This design was run with modified .lib files in place of the original ASAP7 PDK's. Gate delays, capacitances and power were changed (see the excerpt below), so these are not the results of the original ASAP7. The PDK's .lef, .gds and wire RC files are unchanged.

--- src/rtl/t_toggle_pkg.sv ---
// Shared types and defaults for the toggle decoder and its synchronizer.
package t_toggle_pkg;

    typedef enum logic {
        SETTLE = 1'b0,
        ARMED  = 1'b1
    } state_t;

    localparam int CNT_W_DEF      = 8;
    localparam int SETTLE_CYC_DEF = 4;
    localparam int SETTLE_W       = 8;

endpackage

--- src/rtl/t_toggle_decoder_if.sv ---
// Event-count read/clear bus between the toggle decoder (master) and its consumer (slave).
interface t_toggle_decoder_if #(
    parameter int CNT_W = 8
);
    // Handshake: cnt_valid is high while evt_cnt != 0; a cycle with cnt_valid && cnt_ack
    // transfers evt_cnt and clears it (and ovf). cnt_ack with cnt_valid low is ignored.
    logic [CNT_W-1:0] evt_cnt;
    logic             cnt_valid;
    logic             cnt_ack;
    logic             ovf;

    modport master (
        output evt_cnt,
        output cnt_valid,
        output ovf,
        input  cnt_ack
    );

    modport slave (
        input  evt_cnt,
        input  cnt_valid,
        input  ovf,
        output cnt_ack
    );
endinterface

--- src/rtl/t_toggle_sync.sv ---
// Two-flop synchronizer for a toggle line arriving from another clock domain.
module t_toggle_sync (
    input  logic clk,
    input  logic rst,
    input  logic d,
    output logic q
);
    logic meta;

    always_ff @(posedge clk or posedge rst) begin
        if (rst) begin
            meta <= 1'b0;
            q    <= 1'b0;
        end else begin
            meta <= d;
            q    <= meta;
        end
    end
endmodule

--- src/rtl/t_toggle_decoder.sv ---
// Toggle-to-pulse decoder with a settle phase and a saturating, ack-cleared event count.
// Define T_TOGGLE_DECODER_SYNC_EN to put a 2-flop synchronizer in front of the sampler.
module t_toggle_decoder
    import t_toggle_pkg::*;
#(
    parameter int CNT_W      = CNT_W_DEF,
    parameter int SETTLE_CYC = SETTLE_CYC_DEF
) (
    input  logic                 clk,
    input  logic                 rst,
    input  logic                 tog_in,
    output logic                 pulse,
    output logic                 level,
    output logic                 armed,
    output state_t               state_dbg,
    t_toggle_decoder_if.master   cnt_bus
);
    localparam logic [SETTLE_W-1:0] SETTLE_LAST = SETTLE_W'(SETTLE_CYC - 1);

    logic s_in;

`ifdef T_TOGGLE_DECODER_SYNC_EN
    t_toggle_sync u_sync (
        .clk (clk),
        .rst (rst),
        .d   (tog_in),
        .q   (s_in)
    );
`else
    assign s_in = tog_in;
`endif

    logic                s_q;
    logic                s_prev;
    logic                tog_edge;
    state_t              state;
    state_t              state_nxt;
    logic [SETTLE_W-1:0] settle_cnt;
    logic [SETTLE_W-1:0] settle_nxt;
    logic                pulse_nxt;
    logic [CNT_W-1:0]    evt_cnt;
    logic [CNT_W-1:0]    cnt_nxt;
    logic                cnt_valid;
    logic                ovf;
    logic                ovf_nxt;
    logic                inc;
    logic                ack;

    assign tog_edge = s_q ^ s_prev;

    always_ff @(posedge clk or posedge rst) begin
        if (rst) begin
            s_q        <= 1'b0;
            s_prev     <= 1'b0;
            state      <= SETTLE;
            settle_cnt <= '0;
            pulse      <= 1'b0;
            evt_cnt    <= '0;
            cnt_valid  <= 1'b0;
            ovf        <= 1'b0;
        end else begin
            s_q        <= s_in;
            s_prev     <= s_q;
            state      <= state_nxt;
            settle_cnt <= settle_nxt;
            pulse      <= pulse_nxt;
            evt_cnt    <= cnt_nxt;
            cnt_valid  <= (cnt_nxt != '0);
            ovf        <= ovf_nxt;
        end
    end

    // The level present while settling becomes the reference; any edge restarts the wait.
    always_comb begin
        state_nxt  = state;
        settle_nxt = settle_cnt;
        pulse_nxt  = 1'b0;
        case (state)
            SETTLE: begin
                if (tog_edge) begin
                    settle_nxt = '0;
                end else if (settle_cnt == SETTLE_LAST) begin
                    state_nxt = ARMED;
                end else begin
                    settle_nxt = settle_cnt + 1'b1;
                end
            end
            ARMED: begin
                pulse_nxt = tog_edge;
            end
            default: begin
                state_nxt = SETTLE;
            end
        endcase
    end

    // The event is counted from the pulse cycle, so an ack in that same cycle leaves count 1.
    assign inc = pulse;
    assign ack = cnt_bus.cnt_ack & cnt_valid;

    always_comb begin
        cnt_nxt = evt_cnt;
        ovf_nxt = ovf;
        if (ack) begin
            cnt_nxt = inc ? CNT_W'(1) : '0;
            ovf_nxt = 1'b0;
        end else if (inc) begin
            if (&evt_cnt) begin
                ovf_nxt = 1'b1;
            end else begin
                cnt_nxt = evt_cnt + 1'b1;
            end
        end
    end

    assign level             = s_q;
    assign armed             = (state == ARMED);
    assign state_dbg         = state;
    assign cnt_bus.evt_cnt   = evt_cnt;
    assign cnt_bus.cnt_valid = cnt_valid;
    assign cnt_bus.ovf       = ovf;
endmodule
--- src/flat_wrapper.sv ---
// flat-port wrapper written by rule: the top's interface ports become plain ports
module t_toggle_decoder_flat import t_toggle_pkg::*;
#(
    parameter int CNT_W      = CNT_W_DEF,
    parameter int SETTLE_CYC = SETTLE_CYC_DEF
)
  (clk, rst, tog_in, pulse, level, armed, state_dbg, cnt_bus_evt_cnt, cnt_bus_cnt_valid, cnt_bus_ovf, cnt_bus_cnt_ack);
  t_toggle_decoder_if #(.CNT_W(CNT_W)) cnt_bus_i ();
  input  logic clk;
  input  logic rst;
  input  logic tog_in;
  output logic pulse;
  output logic level;
  output logic armed;
  output state_t state_dbg;
  output wire logic [$bits(cnt_bus_i.evt_cnt)-1:0] cnt_bus_evt_cnt;
  output wire logic [$bits(cnt_bus_i.cnt_valid)-1:0] cnt_bus_cnt_valid;
  output wire logic [$bits(cnt_bus_i.ovf)-1:0] cnt_bus_ovf;
  input wire logic [$bits(cnt_bus_i.cnt_ack)-1:0] cnt_bus_cnt_ack;
  assign cnt_bus_evt_cnt = cnt_bus_i.evt_cnt;
  assign cnt_bus_cnt_valid = cnt_bus_i.cnt_valid;
  assign cnt_bus_ovf = cnt_bus_i.ovf;
  assign cnt_bus_i.cnt_ack = cnt_bus_cnt_ack;
  t_toggle_decoder #(.CNT_W(CNT_W), .SETTLE_CYC(SETTLE_CYC)) u_core (.clk(clk), .rst(rst), .tog_in(tog_in), .pulse(pulse), .level(level), .armed(armed), .state_dbg(state_dbg), .cnt_bus(cnt_bus_i));
endmodule
--- config.mk ---
export PLATFORM = asap7
export DESIGN_NAME = t_toggle_decoder_flat
export DESIGN_NICKNAME = d
export VERILOG_FILES = /design/src/rtl/t_toggle_pkg.sv /design/src/rtl/t_toggle_decoder_if.sv /design/src/rtl/t_toggle_sync.sv /design/src/rtl/t_toggle_decoder.sv /design/src/flat_wrapper.sv
export SDC_FILE = /design/constraint.sdc
export NUM_CORES = 1
export LEC_CHECK = 0
export BUFFER_PORTS_ARGS = -buffer_cell BUFx2_ASAP7_75t_R
export CAP_MARGIN = 15
export CORE_ASPECT_RATIO = 0.6
export CORE_MARGIN = 2.5
export CORE_UTILIZATION = 28
export CORNER = WC
export CTS_BUF_LIST = BUFx16f_ASAP7_75t_R
export DETAILED_ROUTE_END_ITERATION = 16
export SLEW_MARGIN = 20
export SYNTH_ARGS = -nofsm -noshare
export SYNTH_HDL_FRONTEND = slang
export SYNTH_SLANG_ARGS = --single-unit
export WC_NLDM_LIB_FILES = /design/modified/asap7sc7p5t_AO_RVT_SS_nldm_211120.lib /design/modified/asap7sc7p5t_INVBUF_RVT_SS_nldm_220122.lib /design/modified/asap7sc7p5t_OA_RVT_SS_nldm_211120.lib /design/modified/asap7sc7p5t_SIMPLE_RVT_SS_nldm_211120.lib /design/modified/asap7sc7p5t_SEQ_RVT_SS_nldm_220123.lib
--- constraint.sdc ---
# times in ps, capacitances in fF
create_clock -name clk -period 345 [get_ports clk]
set_clock_uncertainty 5 [all_clocks]
set_input_delay 17.25 -clock clk [delete_from_list [all_inputs] [get_ports clk]]
set_output_delay 17.25 -clock clk [all_outputs]
set_load 5 [all_outputs]
--- asap7_excerpts/config.mk ---
# Excerpt of asap7/config.mk
# The design's config.mk overrides what is set with ?=.
export DONT_USE_CELLS          = *x1p*_ASAP7* *xp*_ASAP7*
export DONT_USE_CELLS          += SDF* ICG*
export PLACE_DENSITY ?= 0.60
export MIN_ROUTING_LAYER       ?= M2
export MIN_CLK_ROUTING_LAYER   ?= M4
export MAX_ROUTING_LAYER       ?= M7
--- asap7_excerpts/tech.lef ---
# Excerpt of asap7/lef/asap7_tech_1x_201209.lef
LAYER M2
  TYPE ROUTING ;
  DIRECTION HORIZONTAL ;
  WIDTH 0.018 ;
  PITCH 0.045 0.036 ;
END M2
LAYER M3
  TYPE ROUTING ;
  DIRECTION VERTICAL ;
  PITCH 0.036 ;
  WIDTH 0.018 ;
END M3
LAYER M4
  TYPE ROUTING ;
  DIRECTION HORIZONTAL ;
  PITCH 0.048 ;
  WIDTH 0.024 ;
END M4
LAYER M5
  TYPE ROUTING ;
  DIRECTION VERTICAL ;
  PITCH 0.048 ;
  WIDTH 0.024 ;
END M5
LAYER M6
  TYPE ROUTING ;
  DIRECTION HORIZONTAL ;
  PITCH 0.064 ;
  WIDTH 0.032 ;
END M6
LAYER M7
  TYPE ROUTING ;
  DIRECTION VERTICAL ;
  PITCH 0.064 ;
  WIDTH 0.032 ;
  TYPE ROUTING ;
  DIRECTION VERTICAL ;
END M7
# Excerpt of asap7/lef/asap7sc7p5t_28_R_1x_220121a.lef
SITE asap7sc7p5t
  CLASS CORE ;
  SIZE 0.054 BY 0.270 ;
END asap7sc7p5t
--- asap7_excerpts/setRC.tcl ---
# Excerpt of asap7/setRC.tcl
# kohm/um and fF/um, for estimates until the routed wires are extracted.
set_layer_rc -layer M2 -resistance 4.62311E-02 -capacitance 1.84542E-01
set_layer_rc -layer M3 -resistance 3.63251E-02 -capacitance 1.53955E-01
set_layer_rc -layer M4 -resistance 2.03083E-02 -capacitance 1.89434E-01
set_layer_rc -layer M5 -resistance 1.93005E-02 -capacitance 1.71593E-01
set_layer_rc -layer M6 -resistance 1.18619E-02 -capacitance 1.76146E-01
set_layer_rc -layer M7 -resistance 1.25311E-02 -capacitance 1.47030E-01
set_wire_rc -signal -resistance 3.23151E-02 -capacitance 1.73323E-01
set_wire_rc -clock -resistance 5.13971E-02 -capacitance 1.44549E-01
--- asap7_excerpts/modified/cells.lib ---
/* Modified .lib (not the original ASAP7 values) */
/* An excerpt, not the whole library; the values are the modified ones that the flow read. It holds,
   for a selection of cell families, the type with the most total area after synthesis of run 1. It
   also covers part of the worst setup path after layout of run 1. Some of that path's arcs have
   their delay table, with only the index points near the path's slews and loads. Where several
   tables fit an arc's edges, the slowest sets its delay; tables that set no delay on this path are
   left out. The other tables are samples, cut to their first index points. Units and nominal
   conditions, the same in each file, are given once. Other cells, attributes and tables are
   omitted. */
/* /design/modified/asap7sc7p5t_AO_RVT_SS_nldm_211120.lib (modified) */
library (asap7sc7p5t_AO_RVT_SS_nldm_211120) {
  delay_model : table_lookup;
  capacitive_load_unit (1,ff);
  leakage_power_unit : "1pW";
  time_unit : "1ps";
  voltage_unit : "1V";
  nom_voltage : 0.63;
  lu_table_template (delay_template_7x7_x1) {
    variable_1 : input_net_transition;
    variable_2 : total_output_net_capacitance;
  }
  cell (AOI21x1_ASAP7_75t_R) {
    area : 0.11664;
    leakage_power () {
      value : 2984.47;
    }
    pin (Y) {
      direction : output;
      function : "(!A1 * !B) + (!A2 * !B)";
      max_capacitance : 23.04;
      timing () {
        related_pin : "A1";
        timing_sense : negative_unate;
        timing_type : combinational;
        cell_rise (delay_template_7x7_x1) {
          index_1 ("5, 10");
          index_2 ("0.36, 0.72");
          values ( \
            "10.7196, 12.9074", \
            "11.7777, 13.9815" \
          );
        }
      }
    }
    pin (A1) {
      direction : input;
      capacitance : 1.1324;
    }
    pin (A2) {
      direction : input;
      capacitance : 0.973887;
    }
    pin (B) {
      direction : input;
      capacitance : 1.17298;
    }
  }
}
/* /design/modified/asap7sc7p5t_INVBUF_RVT_SS_nldm_220122.lib (modified) */
library (asap7sc7p5t_INVBUF_RVT_SS_nldm_211120) {
  lu_table_template (delay_template_7x7_x1) {
    variable_1 : input_net_transition;
    variable_2 : total_output_net_capacitance;
  }
  power_lut_template (power_template_7x7_x1) {
    variable_1 : input_transition_time;
    variable_2 : total_output_net_capacitance;
  }
  cell (BUFx2_ASAP7_75t_R) {
    area : 0.0729;
    leakage_power () {
      value : 3017.44;
    }
    pin (Y) {
      direction : output;
      function : "A";
      max_capacitance : 92.16;
      timing () {
        related_pin : "A";
        timing_sense : positive_unate;
        timing_type : combinational;
        cell_rise (delay_template_7x7_x1) {
          index_1 ("5, 10, 20");
          index_2 ("1.44, 2.88");
          values ( \
            "15.6205, 19.0111", \
            "16.8347, 20.2404", \
            "19.1341, 22.5091" \
          );
        }
      }
    }
    pin (A) {
      direction : input;
      capacitance : 0.66858;
    }
  }
  cell (INVx1_ASAP7_75t_R) {
    area : 0.04374;
    leakage_power () {
      value : 1350.67;
    }
    pin (Y) {
      direction : output;
      function : "!A";
      max_capacitance : 46.08;
      timing () {
        related_pin : "A";
        timing_sense : negative_unate;
        timing_type : combinational;
        cell_rise (delay_template_7x7_x1) {
          index_1 ("5, 10");
          index_2 ("0.72, 1.44");
          values ( \
            "5.56418, 8.18905", \
            "6.55508, 9.19806" \
          );
        }
      }
      internal_power () {
        related_pin : "A";
        rise_power (power_template_7x7_x1) {
          index_1 ("5, 10");
          index_2 ("0.72, 1.44");
          values ( \
            "0.0786203, 0.079834", \
            "0.0763728, 0.0781028" \
          );
        }
      }
    }
    pin (A) {
      direction : input;
      capacitance : 0.636643;
    }
  }
}
/* /design/modified/asap7sc7p5t_OA_RVT_SS_nldm_211120.lib (modified) */
library (asap7sc7p5t_OA_RVT_SS_nldm_211120) {
  lu_table_template (delay_template_7x7_x1) {
    variable_1 : input_net_transition;
    variable_2 : total_output_net_capacitance;
  }
  cell (OA211x2_ASAP7_75t_R) {
    area : 0.11664;
    pin (Y) {
      direction : output;
      function : "(A1 * B * C) + (A2 * B * C)";
      max_capacitance : 92.16;
      timing () {
        related_pin : "B";
        timing_sense : positive_unate;
        timing_type : combinational;
        when : "(A1 * A2 * C)";
        cell_fall (delay_template_7x7_x1) {
          index_1 ("5, 10, 20");
          index_2 ("1.44, 2.88");
          values ( \
            "42.6671, 47.6956", \
            "44.0388, 49.0813", \
            "46.6329, 51.6733" \
          );
        }
      }
    }
    pin (A1) {
      direction : input;
      capacitance : 0.570173;
    }
    pin (A2) {
      direction : input;
      capacitance : 0.606568;
    }
    pin (B) {
      direction : input;
      capacitance : 0.459827;
    }
    pin (C) {
      direction : input;
      capacitance : 0.472697;
    }
  }
  cell (OAI21x1_ASAP7_75t_R) {
    area : 0.11664;
    leakage_power () {
      value : 2138.32;
    }
    pin (Y) {
      direction : output;
      function : "(!A1 * !A2) + (!B)";
      max_capacitance : 46.08;
    }
    pin (A1) {
      direction : input;
      capacitance : 1.29558;
    }
    pin (A2) {
      direction : input;
      capacitance : 1.1017;
    }
    pin (B) {
      direction : input;
      capacitance : 1.47113;
    }
  }
}
/* /design/modified/asap7sc7p5t_SIMPLE_RVT_SS_nldm_211120.lib (modified) */
library (asap7sc7p5t_SIMPLE_RVT_SS_nldm_211120) {
  lu_table_template (delay_template_7x7_x1) {
    variable_1 : input_net_transition;
    variable_2 : total_output_net_capacitance;
  }
  power_lut_template (power_template_7x7_x1) {
    variable_1 : input_transition_time;
    variable_2 : total_output_net_capacitance;
  }
  cell (AND2x2_ASAP7_75t_R) {
    area : 0.08748;
    leakage_power () {
      value : 4810.52;
    }
    pin (Y) {
      direction : output;
      function : "(A * B)";
      max_capacitance : 92.16;
      timing () {
        related_pin : "A";
        timing_sense : positive_unate;
        timing_type : combinational;
        cell_rise (delay_template_7x7_x1) {
          index_1 ("5, 10, 20");
          index_2 ("1.44, 2.88");
          values ( \
            "13.8825, 16.6661", \
            "14.5821, 17.3643", \
            "15.8672, 18.6408" \
          );
        }
      }
    }
    pin (A) {
      direction : input;
      capacitance : 0.411696;
    }
    pin (B) {
      direction : input;
      capacitance : 0.451157;
    }
  }
  cell (NAND2x1_ASAP7_75t_R) {
    area : 0.08748;
    leakage_power () {
      value : 1927.61;
    }
    pin (Y) {
      direction : output;
      function : "(!A) + (!B)";
      max_capacitance : 46.08;
      timing () {
        related_pin : "A";
        timing_sense : negative_unate;
        timing_type : combinational;
        cell_rise (delay_template_7x7_x1) {
          index_1 ("5, 10, 20");
          index_2 ("0.72, 1.44, 2.88");
          values ( \
            "14.0395, 18.4912, 27.2071", \
            "15.5816, 20.0715, 28.8236", \
            "18.8996, 23.3623, 32.1147" \
          );
        }
      }
    }
    pin (A) {
      direction : input;
      capacitance : 1.23012;
    }
    pin (B) {
      direction : input;
      capacitance : 1.22951;
    }
  }
  cell (NOR2x1_ASAP7_75t_R) {
    area : 0.08748;
    leakage_power () {
      value : 2258.73;
    }
    pin (Y) {
      direction : output;
      function : "(!A * !B)";
      max_capacitance : 46.08;
      timing () {
        related_pin : "A";
        timing_sense : negative_unate;
        timing_type : combinational;
        cell_fall (delay_template_7x7_x1) {
          index_1 ("20, 40");
          index_2 ("0.72, 1.44, 2.88, 5.76");
          values ( \
            "11.3138, 13.7267, 18.3648, 27.5296", \
            "15.3782, 18.4242, 23.3741, 32.4121" \
          );
        }
      }
    }
    pin (A) {
      direction : input;
      capacitance : 1.09064;
    }
    pin (B) {
      direction : input;
      capacitance : 1.10856;
    }
  }
  cell (OR2x2_ASAP7_75t_R) {
    area : 0.08748;
    leakage_power () {
      value : 2643.55;
    }
    pin (Y) {
      direction : output;
      function : "(A) + (B)";
      max_capacitance : 92.16;
    }
    pin (A) {
      direction : input;
      capacitance : 0.482495;
    }
    pin (B) {
      direction : input;
      capacitance : 0.496557;
    }
  }
  cell (OR4x1_ASAP7_75t_R) {
    area : 0.10206;
    pin (Y) {
      direction : output;
      function : "(A) + (B) + (C) + (D)";
      max_capacitance : 46.08;
      timing () {
        related_pin : "A";
        timing_sense : positive_unate;
        timing_type : combinational;
        cell_rise (delay_template_7x7_x1) {
          index_1 ("40, 80");
          index_2 ("1.44, 2.88");
          values ( \
            "22.5581, 28.5538", \
            "27.3092, 33.3845" \
          );
        }
      }
      timing () {
        related_pin : "D";
        timing_sense : positive_unate;
        timing_type : combinational;
        cell_fall (delay_template_7x7_x1) {
          index_1 ("20, 40, 80");
          index_2 ("0.72, 1.44");
          values ( \
            "38.2112, 42.2547", \
            "40.2508, 44.2989", \
            "43.7593, 47.8591" \
          );
        }
      }
    }
    pin (A) {
      direction : input;
      capacitance : 0.565068;
    }
    pin (B) {
      direction : input;
      capacitance : 0.520078;
    }
    pin (C) {
      direction : input;
      capacitance : 0.51597;
    }
    pin (D) {
      direction : input;
      capacitance : 0.535445;
    }
  }
  cell (TIEHIx1_ASAP7_75t_R) {
    area : 0.04374;
    leakage_power () {
      value : 1.87334;
    }
    pin (H) {
      direction : output;
      function : "1";
    }
  }
  cell (XNOR2x2_ASAP7_75t_R) {
    area : 0.16038;
    leakage_power () {
      value : 4591.94;
    }
    pin (Y) {
      direction : output;
      function : "(A * B) + (!A * !B)";
      max_capacitance : 92.16;
      timing () {
        related_pin : "A";
        timing_sense : positive_unate;
        timing_type : combinational;
        when : "B";
        cell_rise (delay_template_7x7_x1) {
          index_1 ("5, 10, 20");
          index_2 ("1.44, 2.88, 5.76");
          values ( \
            "15.7907, 18.7049, 23.7401", \
            "16.446, 19.3612, 24.3969", \
            "17.7376, 20.6475, 25.6847" \
          );
        }
      }
      internal_power () {
        related_pin : "B";
        when : "!A";
        rise_power (power_template_7x7_x1) {
          index_1 ("5, 10, 20");
          index_2 ("1.44, 2.88, 5.76");
          values ( \
            "0.31502, 0.319514, 0.323865", \
            "0.312137, 0.316537, 0.320905", \
            "0.309294, 0.313719, 0.318108" \
          );
        }
      }
    }
    pin (A) {
      direction : input;
      capacitance : 0.947301;
    }
    pin (B) {
      direction : input;
      capacitance : 0.901731;
    }
  }
}
/* /design/modified/asap7sc7p5t_SEQ_RVT_SS_nldm_220123.lib (modified) */
library (asap7sc7p5t_SEQ_RVT_SS_nldm_220123) {
  lu_table_template (delay_template_7x7) {
    variable_1 : input_net_transition;
    variable_2 : total_output_net_capacitance;
  }
  power_lut_template (passive_power_template_7x1) {
    variable_1 : input_transition_time;
  }
  cell (DFFASRHQNx1_ASAP7_75t_R) {
    area : 0.37908;
    leakage_power () {
      value : 7408.12;
    }
    pin (QN) {
      direction : output;
      function : "IQN";
      max_capacitance : 46.08;
      timing () {
        related_pin : "CLK";
        timing_sense : non_unate;
        timing_type : rising_edge;
        cell_rise (delay_template_7x7) {
          index_1 ("10, 20");
          index_2 ("5.76, 11.52, 23.04");
          values ( \
            "75.1384, 99.1919, 145.226", \
            "77.4498, 101.501, 147.536" \
          );
        }
      }
    }
    pin (CLK) {
      direction : input;
      capacitance : 0.559837;
      internal_power () {
        when : "(!D * !RESETN * !SETN * !QN)";
        rise_power (passive_power_template_7x1) {
          index_1 ("5, 10");
          values ( \
            "0.229249, 0.227552" \
          );
        }
      }
    }
    pin (D) {
      direction : input;
      capacitance : 0.680876;
    }
    pin (RESETN) {
      direction : input;
      capacitance : 0.908192;
    }
    pin (SETN) {
      direction : input;
      capacitance : 1.32407;
    }
    ff (IQN,IQNN) {
      clear : "!SETN";
      clocked_on : "CLK";
      next_state : "!D";
      preset : "!RESETN";
    }
  }
}
(results with the modified .lib)
Use of the excerpt's cells after synthesis of run 1
{"lib_cell": "DFFASRHQNx1", "n": 22, "total_area_um2": 8.340}
{"lib_cell": "INVx1", "n": 16, "total_area_um2": 0.700}
{"lib_cell": "XNOR2x2", "n": 4, "total_area_um2": 0.642}
{"lib_cell": "AOI21x1", "n": 5, "total_area_um2": 0.583}
{"lib_cell": "NOR2x1", "n": 6, "total_area_um2": 0.525}
{"lib_cell": "OAI21x1", "n": 4, "total_area_um2": 0.467}
{"lib_cell": "AND2x2", "n": 5, "total_area_um2": 0.437}
{"lib_cell": "NAND2x1", "n": 5, "total_area_um2": 0.437}
{"lib_cell": "OR2x2", "n": 5, "total_area_um2": 0.437}
{"lib_cell": "OR4x1", "n": 4, "total_area_um2": 0.408}
{"lib_cell": "OA211x2", "n": 3, "total_area_um2": 0.350}
{"lib_cell": "BUFx2", "n": 3, "total_area_um2": 0.219}
{"lib_cell": "TIEHIx1", "n": 1, "total_area_um2": 0.044}
{"lib_cell": "types not in the excerpt (11)", "n": 26, "total_area_um2": 2.770}
{"lib_cell": "all cells", "n": 109, "total_area_um2": 16.359}

Slew, load and delay along the final worst setup path of run 1
Extracted parasitics: loads include the wires, and delays are computed at the effective capacitance, not at the whole load.
{"block": "layout_path_start", "path_type": "reg-to-reg", "launch_clk_at_ps": 33.2}
{"lib_cell": "DFFASRHQNx1", "pins": "CLK->QN", "edges": "rise->rise", "wire_delay_in_ps": 0.0, "input_slew_ps": 11.0, "fanout": 7, "output_load_fF": 6.24, "arc_delay_ps": 77.0}
{"lib_cell": "OR4x1", "pins": "A->Y", "edges": "rise->rise", "wire_delay_in_ps": 0.7, "input_slew_ps": 68.4, "fanout": 3, "output_load_fF": 2.29, "arc_delay_ps": 29.4}
{"lib_cell": "NOR2x1", "pins": "A->Y", "edges": "rise->fall", "wire_delay_in_ps": 0.2, "input_slew_ps": 25.2, "fanout": 3, "output_load_fF": 2.60, "arc_delay_ps": 18.6}
{"lib_cell": "OR4x1", "pins": "D->Y", "edges": "fall->fall", "wire_delay_in_ps": 0.3, "input_slew_ps": 23.2, "fanout": 1, "output_load_fF": 0.52, "arc_delay_ps": 37.4}
{"lib_cell": "OA211x2", "pins": "B->Y", "edges": "fall->fall", "wire_delay_in_ps": 0.0, "input_slew_ps": 13.1, "fanout": 1, "output_load_fF": 0.73, "arc_delay_ps": 42.3}
{"lib_cell": "OR5x2", "pins": "D->Y", "edges": "fall->fall", "wire_delay_in_ps": 0.1, "input_slew_ps": 16.7, "fanout": 1, "output_load_fF": 0.80, "arc_delay_ps": 54.0}
{"block": "layout_capture", "arrival_time_ps": 293.4, "t_required_ps": 367.1, "path_slack_ps": 73.7}

(results with the modified .lib)
==> flow_summary.yaml, run 1 <==
worst_hold_path:
  hold_start: "cnt_bus_cnt_ack"
  hold_depth: 3
  holdPathEnd: "u_core.cnt_bus.evt_cnt[3]"
  min_path_type: "in2reg"
grt:
  overflow: 0
  grt_pass1_vias: 951
  grt_max_degree: 23
  grt_pass1_wl_um: 501
  track_usage_pct: 2.354
sta:
  relSlewSlack_pct: 36.29
  drv_slew: 0
  setup_violations: 0
  min_period_ps: 271.3
  max_freq_ghz: 3.686
  hold_viol: 0
  tightestPinTransition_ps: 203.9
  hold_ws_ps: 10.37
  finalCritPeriodShare_pct: 78.64
  grt_setup_unrepaired: "false"
  finalSetupTns_ps: 0
cts:
  hold_buffers: 2
  clkLatencyLatePin_ps: 33
  h-tree-depth: 1
  cts.sinks: 22
  root_buffer: "BUFx16f"
  numCtsBuffers: 3
  clk_path_buf_depth: 2
  cts_tree: "built"
  cts_setup_buffers: 0
  clk_transition_reported_paths_ps: 11
  post_cts_resized: 0
synthesis:
  syn_inst: 109
  ys_types: 24
  synthesis.area_um2: 16.36
  synth-compound-area-share_pct: 11.32
  synth_comb_area_leader: "simple AND/OR/NAND/NOR gates"
  synth.top_cells.by_area: "DFFASRHQNx1 51%, INVx1 4.3%, XNOR2x2 3.9%"
  synthXorXnorAreaFrac_pct: 6.863
  synth-seq-cells: 22
  yosysWarnings: 1
  synth_area_leader_cell: "DFFASRHQNx1"
  synth_top_area_share_pct: 50.98
  synth_seq_area_share_pct: 50.98
  synth-simple-area-share_pct: 24.96
  avgSynthCellArea_um2: 0.1501
  synthAdderAreaFrac_pct: 0
critical_path:
  path_common_cell: "OR4x1"
  slowest_stage: "DFFASRHQNx1"
  path_cells: "OR4x1 -> NOR2x1 -> OR4x1 -> OA211x2 -> OR5x2"
  arrival_ps: 293
  r2r-end: "u_core.cnt_bus.cnt_valid"
  slowest_delay_ps: 77
  cp-end-kind: "flop"
  reg2reg_slack_ps: 74
  crit_path_start_kind: "flop"
  r2r_start: "u_core.cnt_bus.evt_cnt[2]"
  crit_fanout: 7
  path_class: "reg2reg"
  startpoint: "u_core.cnt_bus.evt_cnt[2]"
  reg2reg_depth: 5
  required_ps: 367
floorplanning:
  dieArea_um2: 162.3
  fp.dieW_um: 14.87
  die_h_um: 10.92
  ioPinCount: 18
  core_um2: 55.72
  rows: 21
  start_util_pct: 29.36
pwr:
  p_per_area_nw_per_um2: 10610
  p_leak_uw: 0.3677
  max-vdd-ir-drop_mv: 4.235
layout:
  post-route-util_pct: 37.13
  nNetsFinal: 155
  n_antenna_cell: 0
  drive_gt1_share_pct: 31.33
  syn_to_final_growth_pct: 26.47
  design_area_um2: 20.69
route:
  drt-initial-drc-count: 28
  route.detailed.drc: 0
  via_per_inst: 5.818
  drt_first_pass_iters: 2
  vias: 1117
  drt-total-wl_um: 304
  antenna_left: 0
  avgRoutedWirePerCell_um: 1.583
placement:
  place_area_um2: 19.52
  numPortBuffers: 17
  hpwl_um: 242.9
  gp_congestion: 0.5663
status:
  outcome: "finished, final reports clean"
run:
  cap_violations: 0
## sequential cells by signal (all words and copies together), names as in the netlist
name,cells
u_core.armed,1
u_core.cnt_bus.cnt_valid,1
u_core.cnt_bus.evt_cnt,8
u_core.cnt_bus.ovf,1
u_core.level,1
u_core.pulse,1
u_core.s_prev,1
u_core.settle_cnt,8
## where the power goes
group / switching (uW) / total, uW / internal, uW
Sequential: 15.5 / 82.0 / 66.4
Combinational: 50.9 / 80.1 / 28.9
Clock: 26.2 / 57.5 / 31.3
## logic make-up (layout without fill, tap and decap cells)
kind of cell | after synthesis | after routing
other | 1 | 22
and+or+nand+nor | 43 | 43
xor gates and xnor gates | 7 | 7
AOI/OAI and AO/OA | 17 | 17
buffers and inverters | 19 | 39
DFF | 22 | 22
## cell usage after synthesis
cell,n
AOI21x1,5
XOR2x2,3
AND2x2,5
OR2x2,5
AND3x1,5
OA21x2,1
OAI21x1,4
OR3x1,5
AND4x1,2
XNOR2x2,4
BUFx2,3
OA211x2,3
OR4x1,4
AND2x6,1
DFFASRHQNx1,22
AO21x1,4
OR5x2,1
OR3x2,1
OR5x1,2
NOR2x1,6
NAND2x1,5
AND5x1,1
INVx1,16
TIEHIx1,1
## cell usage in the layout, fill, tap and decap left out, types with 5 or more instances in the layout
master	n
DFFASRHQNx1	22
TIEHIx1	22
BUFx2	19
INVx1	16
NOR2x1	6
OR3x1	5
OR2x2	5
AOI21x1	5
AND2x2	5
NAND2x1	5
AND3x1	5
## per-layer routing
layer	track usage, %	vias up	routed length (um)
M4	1.210	13	34
M7	0	-	0
M5	0.9601	0	12
M2	5.497	610	124
M3	3.928	73	132
M1	-	421	-
M6	0	0	0
## metrics by stage
stage          setup slack [ps]  total power (uW)  instances
2_1_floorplan             84.91             149.5        130
3_3_place_gp              80.14             162.6        186
3_5_place_dp              76.85             163.0        186
4_1_cts                   76.25             221.5        192
5_1_grt                   66.49             228.8        192
6_report                  73.70             219.6        192
## how the worst max path moves through the flow
stage / endpoint / cells after the start / slack, ps
2_1_floorplan: u_core.cnt_bus.cnt_valid / 5 / 85
3_3_place_gp: u_core.cnt_bus.cnt_valid / 5 / 80
3_5_place_dp: u_core.cnt_bus.cnt_valid / 5 / 77
4_1_cts: u_core.cnt_bus.cnt_valid / 5 / 76
5_1_grt: u_core.cnt_bus.cnt_valid / 5 / 66
6_report: u_core.cnt_bus.cnt_valid / 5 / 74
## final cells by class
type                       instances  area, um2
fill                             265      35.04
sequential                        22      8.340
multi-input combinational         67      7.057
timing repair buffer              19      1.385
tap                               42      1.225
clock buffer                       3     0.9623
tie                               22     0.9623
inverter                          16     0.6998
clock inverter                     1    0.05832
## critical path: cells and delay by family, from the launching register on
kind               cells  cell delay (ps)
DFF                    1               77
AOI/OAI and AO/OA      1               42
and+or+nand+nor        4              139
(Power assumes the default switching activity.)
==> inputs of run 2 (changes only) <==
clock period = 270 ps   (was 345 ps; I/O delays follow)
(results with the modified .lib)
==> run 2 against run 1 <==
Total power is 32% higher. First-iteration DRC count is 54% lower. Worst setup slack worse by 61 ps. Critical path type unchanged. Critical endpoint unchanged. Highest routed layer unchanged.
==> flow_summary.yaml, run 2 (synthesized netlist as in run 1, its figures left out) <==
cts:
  clk_path_buf_depth: 2
  numCtsBuffers: 3
  cts.sinks: 22
  cts_tree: "built"
  clk_transition_reported_paths_ps: 11
  clkLatencyLatePin_ps: 33
  post_cts_resized: 0
  h-tree-depth: 1
  cts_setup_buffers: 0
  hold_buffers: 2
  root_buffer: "BUFx16f"
route:
  vias: 1140
  avgRoutedWirePerCell_um: 1.686
  drt-initial-drc-count: 13
  drt-total-wl_um: 344
  antenna_left: 0
  via_per_inst: 5.588
  drt_first_pass_iters: 2
  route.detailed.drc: 0
pwr:
  p_leak_uw: 0.3947
  p_sw_uw: 123.5
  max-vdd-ir-drop_mv: 4.672
  p_int_uw: 164.9
  swShare_pct: 42.78
  p_per_area_nw_per_um2: 13390
  p_clk_share_pct: 25.6
  finalPower_uw: 288.8
  comb_power_share_pct: 39.8
  seqPwrFrac_pct: 34.6
layout:
  syn_to_final_growth_pct: 31.82
  fill_cells: 263
  layout_common_cells: "31 x BUFx2, 22 x DFFASRHQNx1, 22 x TIEHIx1"
  drive_gt1_share_pct: 36.42
  multi_input_area_um2: 7.057
  top_regs: "u_core.cnt_bus.evt_cnt (8), u_core.settle_cnt (8)"
  nNetsFinal: 167
  post-route-util_pct: 38.70
  n_antenna_cell: 0
  stdcell_count: 204
  layout_commonest_cell: "BUFx2"
  regArea_um2: 8.340
critical_path:
  reg2reg_depth: 5
  r2r_start: "u_core.cnt_bus.evt_cnt[0]"
  required_ps: 279
  startpoint: "u_core.cnt_bus.evt_cnt[0]"
  crit_fanout: 6
  crit_path_start_kind: "flop"
  path_class: "reg2reg"
  arrival_ps: 266
  cp-end-kind: "flop"
sta:
  tightestPinTransition_ps: 202.6
  grt_setup_unrepaired: "false"
  max_freq_ghz: 3.891
  finalSetupTns_ps: 0
  hold_viol: 0
  min_period_ps: 257.0
  relSlewSlack_pct: 36.69
  drv_slew: 0
  hold_ws_ps: 7.275
  finalCritPeriodShare_pct: 95.19
  setup_violations: 0
placement:
  dpl.cell_count: 198
  numPortBuffers: 17
  gp_congestion: 0.5498
  hpwl_um: 275.8
grt:
  grtUsagem2_pct: 5.545
  grt_pass1_wl_um: 544
  use_m4_pct: 1.186
  grt_pass1_vias: 1062
  grt_max_degree: 23
  track_usage_pct: 2.558
  gr-max-usage-layer: "M2"
  gr-usage-m3_pct: 4.919
  overflow: 0
worst_hold_path:
  hold_start: "cnt_bus_cnt_ack"
  hold_depth: 3
  min_path_type: "in2reg"
floorplanning:
  die_h_um: 10.92
  core_um2: 55.72
  ioPinCount: 18
  start_util_pct: 29.36
  fp.dieW_um: 14.87
  rows: 21
  dieArea_um2: 162.3
status:
  outcome: "finished, final reports clean"
run:
  cap_violations: 0
## run 2: cell type report
cell class,instances,share of cell area (%)
Sequential cell,22,38.67
Multi-Input combinational cell,67,32.72
Clock inverter,1,0.2705
Inverter,16,3.245
Tap cell,42,5.680
Clock buffer,3,4.462
Timing Repair Buffer,31,10.48
Tie cell,22,4.462
## run 2: routing by layer
metal / wire [um] / up-vias / share of wire (%)
M1: - / 445 / -
M2: 147 / 632 / 43
M3: 160 / 50 / 47
M4: 23 / 13 / 6.7
M5: 12 / 0 / 3.5
M6: 0 / 0 / 0
M7: 0 / - / 0
## run 2: worst max-delay path: stages, from the launching register on
cell         delay [ps]
DFFASRHQNx1          73
OR3x1                39
OR2x2                28
OR3x2                46
AOI21x1              23
OR5x2                22
## run 2: power groups by stage
stage	combinational, uW	sequential (uW)	clock (uW)
global placement	114	99.2	0
CTS	116	99.9	75.0
detailed placement	115	100	0
floorplan	87.7	103	0
finish	115	100	73.8
global route	120	101	76.7
## run 2: final timing paths
| path | slack, ps | to |
|---|---|---|
| setup / recovery | 13 | u_core.cnt_bus.cnt_valid |
| hold / removal | 7 | u_core.cnt_bus.evt_cnt[7] |
| setup reg to reg | 13 | u_core.cnt_bus.cnt_valid |
| hold reg to reg | 46 | u_core.s_prev |
| max in group asynchronous | 193 | u_core.settle_cnt[0] |
| min in group asynchronous | 35 | u_core.level |
## run 2: metrics by stage
stage | instance area (um2) | worst slack (ps)
after floorplan | 17.28 | 9.912
after global placement | 20.40 | 21.29
after detailed placement | 20.40 | 16.53
after CTS | 21.56 | 14.37
after global routing | 21.56 | 8.519
final | 21.56 | 13.00
==> inputs of run 3 (changes only) <==
BUFFER_PORTS_ARGS = unset   (was -buffer_cell BUFx2_ASAP7_75t_R)
DONT_BUFFER_PORTS = 1   (was unset)
(results with the modified .lib)
==> run 3 against run 2 <==
Critical path depth decreased by 1. Clock power about the same. Flip-flop and latch count unchanged. Die area unchanged. Core utilization decreased by 1.4 points. Global-route usage decreased by 0.063 points.
==> flow_summary.yaml, run 3 (synthesized netlist as in run 1, its figures left out) <==
cts:
  root_buffer: "BUFx16f"
  clk_transition_reported_paths_ps: 11
  cts_setup_buffers: 0
  h-tree-depth: 1
  hold_buffers: 4
  clk_path_buf_depth: 2
  cts.sinks: 22
  post_cts_resized: 0
  clkLatencyLatePin_ps: 33
  cts_tree: "built"
  numCtsBuffers: 3
placement:
  place_ws_ps: 18.98
  hpwl_um: 263.7
  gp_congestion: 0.5761
  numPortBuffers: 0
floorplanning:
  rows: 21
  dieArea_um2: 162.3
  ioPinCount: 18
  fp.dieW_um: 14.87
  die_h_um: 10.92
  core_um2: 55.72
  start_util_pct: 29.36
grt:
  overflow: 0
  gr-usage-m3_pct: 4.570
  gr-max-usage-layer: "M2"
  grtUsagem2_pct: 5.809
  use_m4_pct: 1.115
  grt_max_degree: 23
  grt_pass1_vias: 1016
  grt_pass1_wl_um: 535
  track_usage_pct: 2.495
route:
  avgRoutedWirePerCell_um: 1.715
  drt-initial-drc-count: 38
  antenna_left: 0
  drt_first_pass_iters: 2
  drt-total-wl_um: 331
  via_per_inst: 5.990
  vias: 1156
  route.detailed.drc: 0
sta:
  setup_violations: 0
  min_period_ps: 251.8
  grt_setup_unrepaired: "false"
  max_freq_ghz: 3.971
  relSlewSlack_pct: 35.81
  hold_viol: 0
  tightestPinTransition_ps: 205.4
  hold_ws_ps: 6.367
  finalSetupTns_ps: 0
  finalCritPeriodShare_pct: 93.28
  drv_slew: 0
  setup_slack_ps: 18.16
layout:
  post-route-util_pct: 37.26
  top_regs: "u_core.cnt_bus.evt_cnt (8), u_core.settle_cnt (8)"
  syn_to_final_growth_pct: 26.91
  drive_gt1_share_pct: 31.79
  n_antenna_cell: 0
  nNetsFinal: 156
  layout_common_cells: "22 x DFFASRHQNx1, 22 x TIEHIx1, 20 x BUFx2"
  fill_cells: 259
run:
  cap_violations: 0
critical_path:
  cp-end-kind: "flop"
  crit_fanout: 6
  crit_path_start_kind: "flop"
  path_class: "reg2reg"
  required_ps: 292
  arrival_ps: 274
  reg2reg_depth: 4
pwr:
  finalPower_uw: 282.8
  p_leak_uw: 0.3639
  p_per_area_nw_per_um2: 13620
  max-vdd-ir-drop_mv: 5.329
worst_hold_path:
  hold_depth: 3
  min_path_type: "in2reg"
status:
  outcome: "finished, final reports clean"
run 3: cell types whose count changed in the layout (fill, tap and decap cells not counted), sizes merged:
cell / change
BUF: -11
run 3: path summary, 6_finish.rpt:
kind,from,to,slack [ps]
setup / recovery,u_core.cnt_bus.evt_cnt[0],u_core.cnt_bus.cnt_valid,18
max in group asynchronous,rst,u_core.settle_cnt[5],207
hold reg to reg,u_core.armed,u_core.pulse,47
hold / removal,cnt_bus_cnt_ack,u_core.cnt_bus.evt_cnt[7],6
min in group asynchronous,rst,u_core.s_prev,19
setup reg to reg,u_core.cnt_bus.evt_cnt[0],u_core.cnt_bus.cnt_valid,18
run 3: final cells by class:
type | instances | area [um2] | area share, %
inverter | 16 | 0.6998 | 3.371
tap | 42 | 1.225 | 5.899
clock buffer | 3 | 0.9623 | 4.635
timing repair buffer | 20 | 1.458 | 7.022
tie | 22 | 0.9623 | 4.635
clock inverter | 1 | 0.05832 | 0.2809
multi-input combinational | 67 | 7.057 | 33.99
sequential | 22 | 8.340 | 40.17
run 3: metal layers:
layer / up-vias / wire [um] / share of wire (%)
M1: 423 / - / -
M6: 0 / 0 / 0
M7: - / 0 / 0
M4: 11 / 33 / 10
M3: 63 / 149 / 45
M2: 659 / 138 / 42
M5: 0 / 9 / 2.7
run 3: per-stage QoR:
step / std cells / area [um2]
2_1_floorplan: 130 / 17.28
3_3_place_gp: 185 / 19.45
3_5_place_dp: 185 / 19.45
4_1_cts: 193 / 20.76
5_1_grt: 193 / 20.76
6_report: 193 / 20.76
run 3: worst max-delay path, cell delays in order (launching register included):
cell,delay [ps]
DFFASRHQNx1,69
OR3x1,38
OR4x1,38
OA211x2,42
OR5x2,54
run 3: where the power goes:
group | internal (uW) | total (uW) | switching, uW | leakage (uW)
sequential | 84.9 | 98.5 | 13.6 | 0.0847
combinational | 37.4 | 110 | 72.8 | 0.244
clock | 39.9 | 73.9 | 33.9 | 0.0353
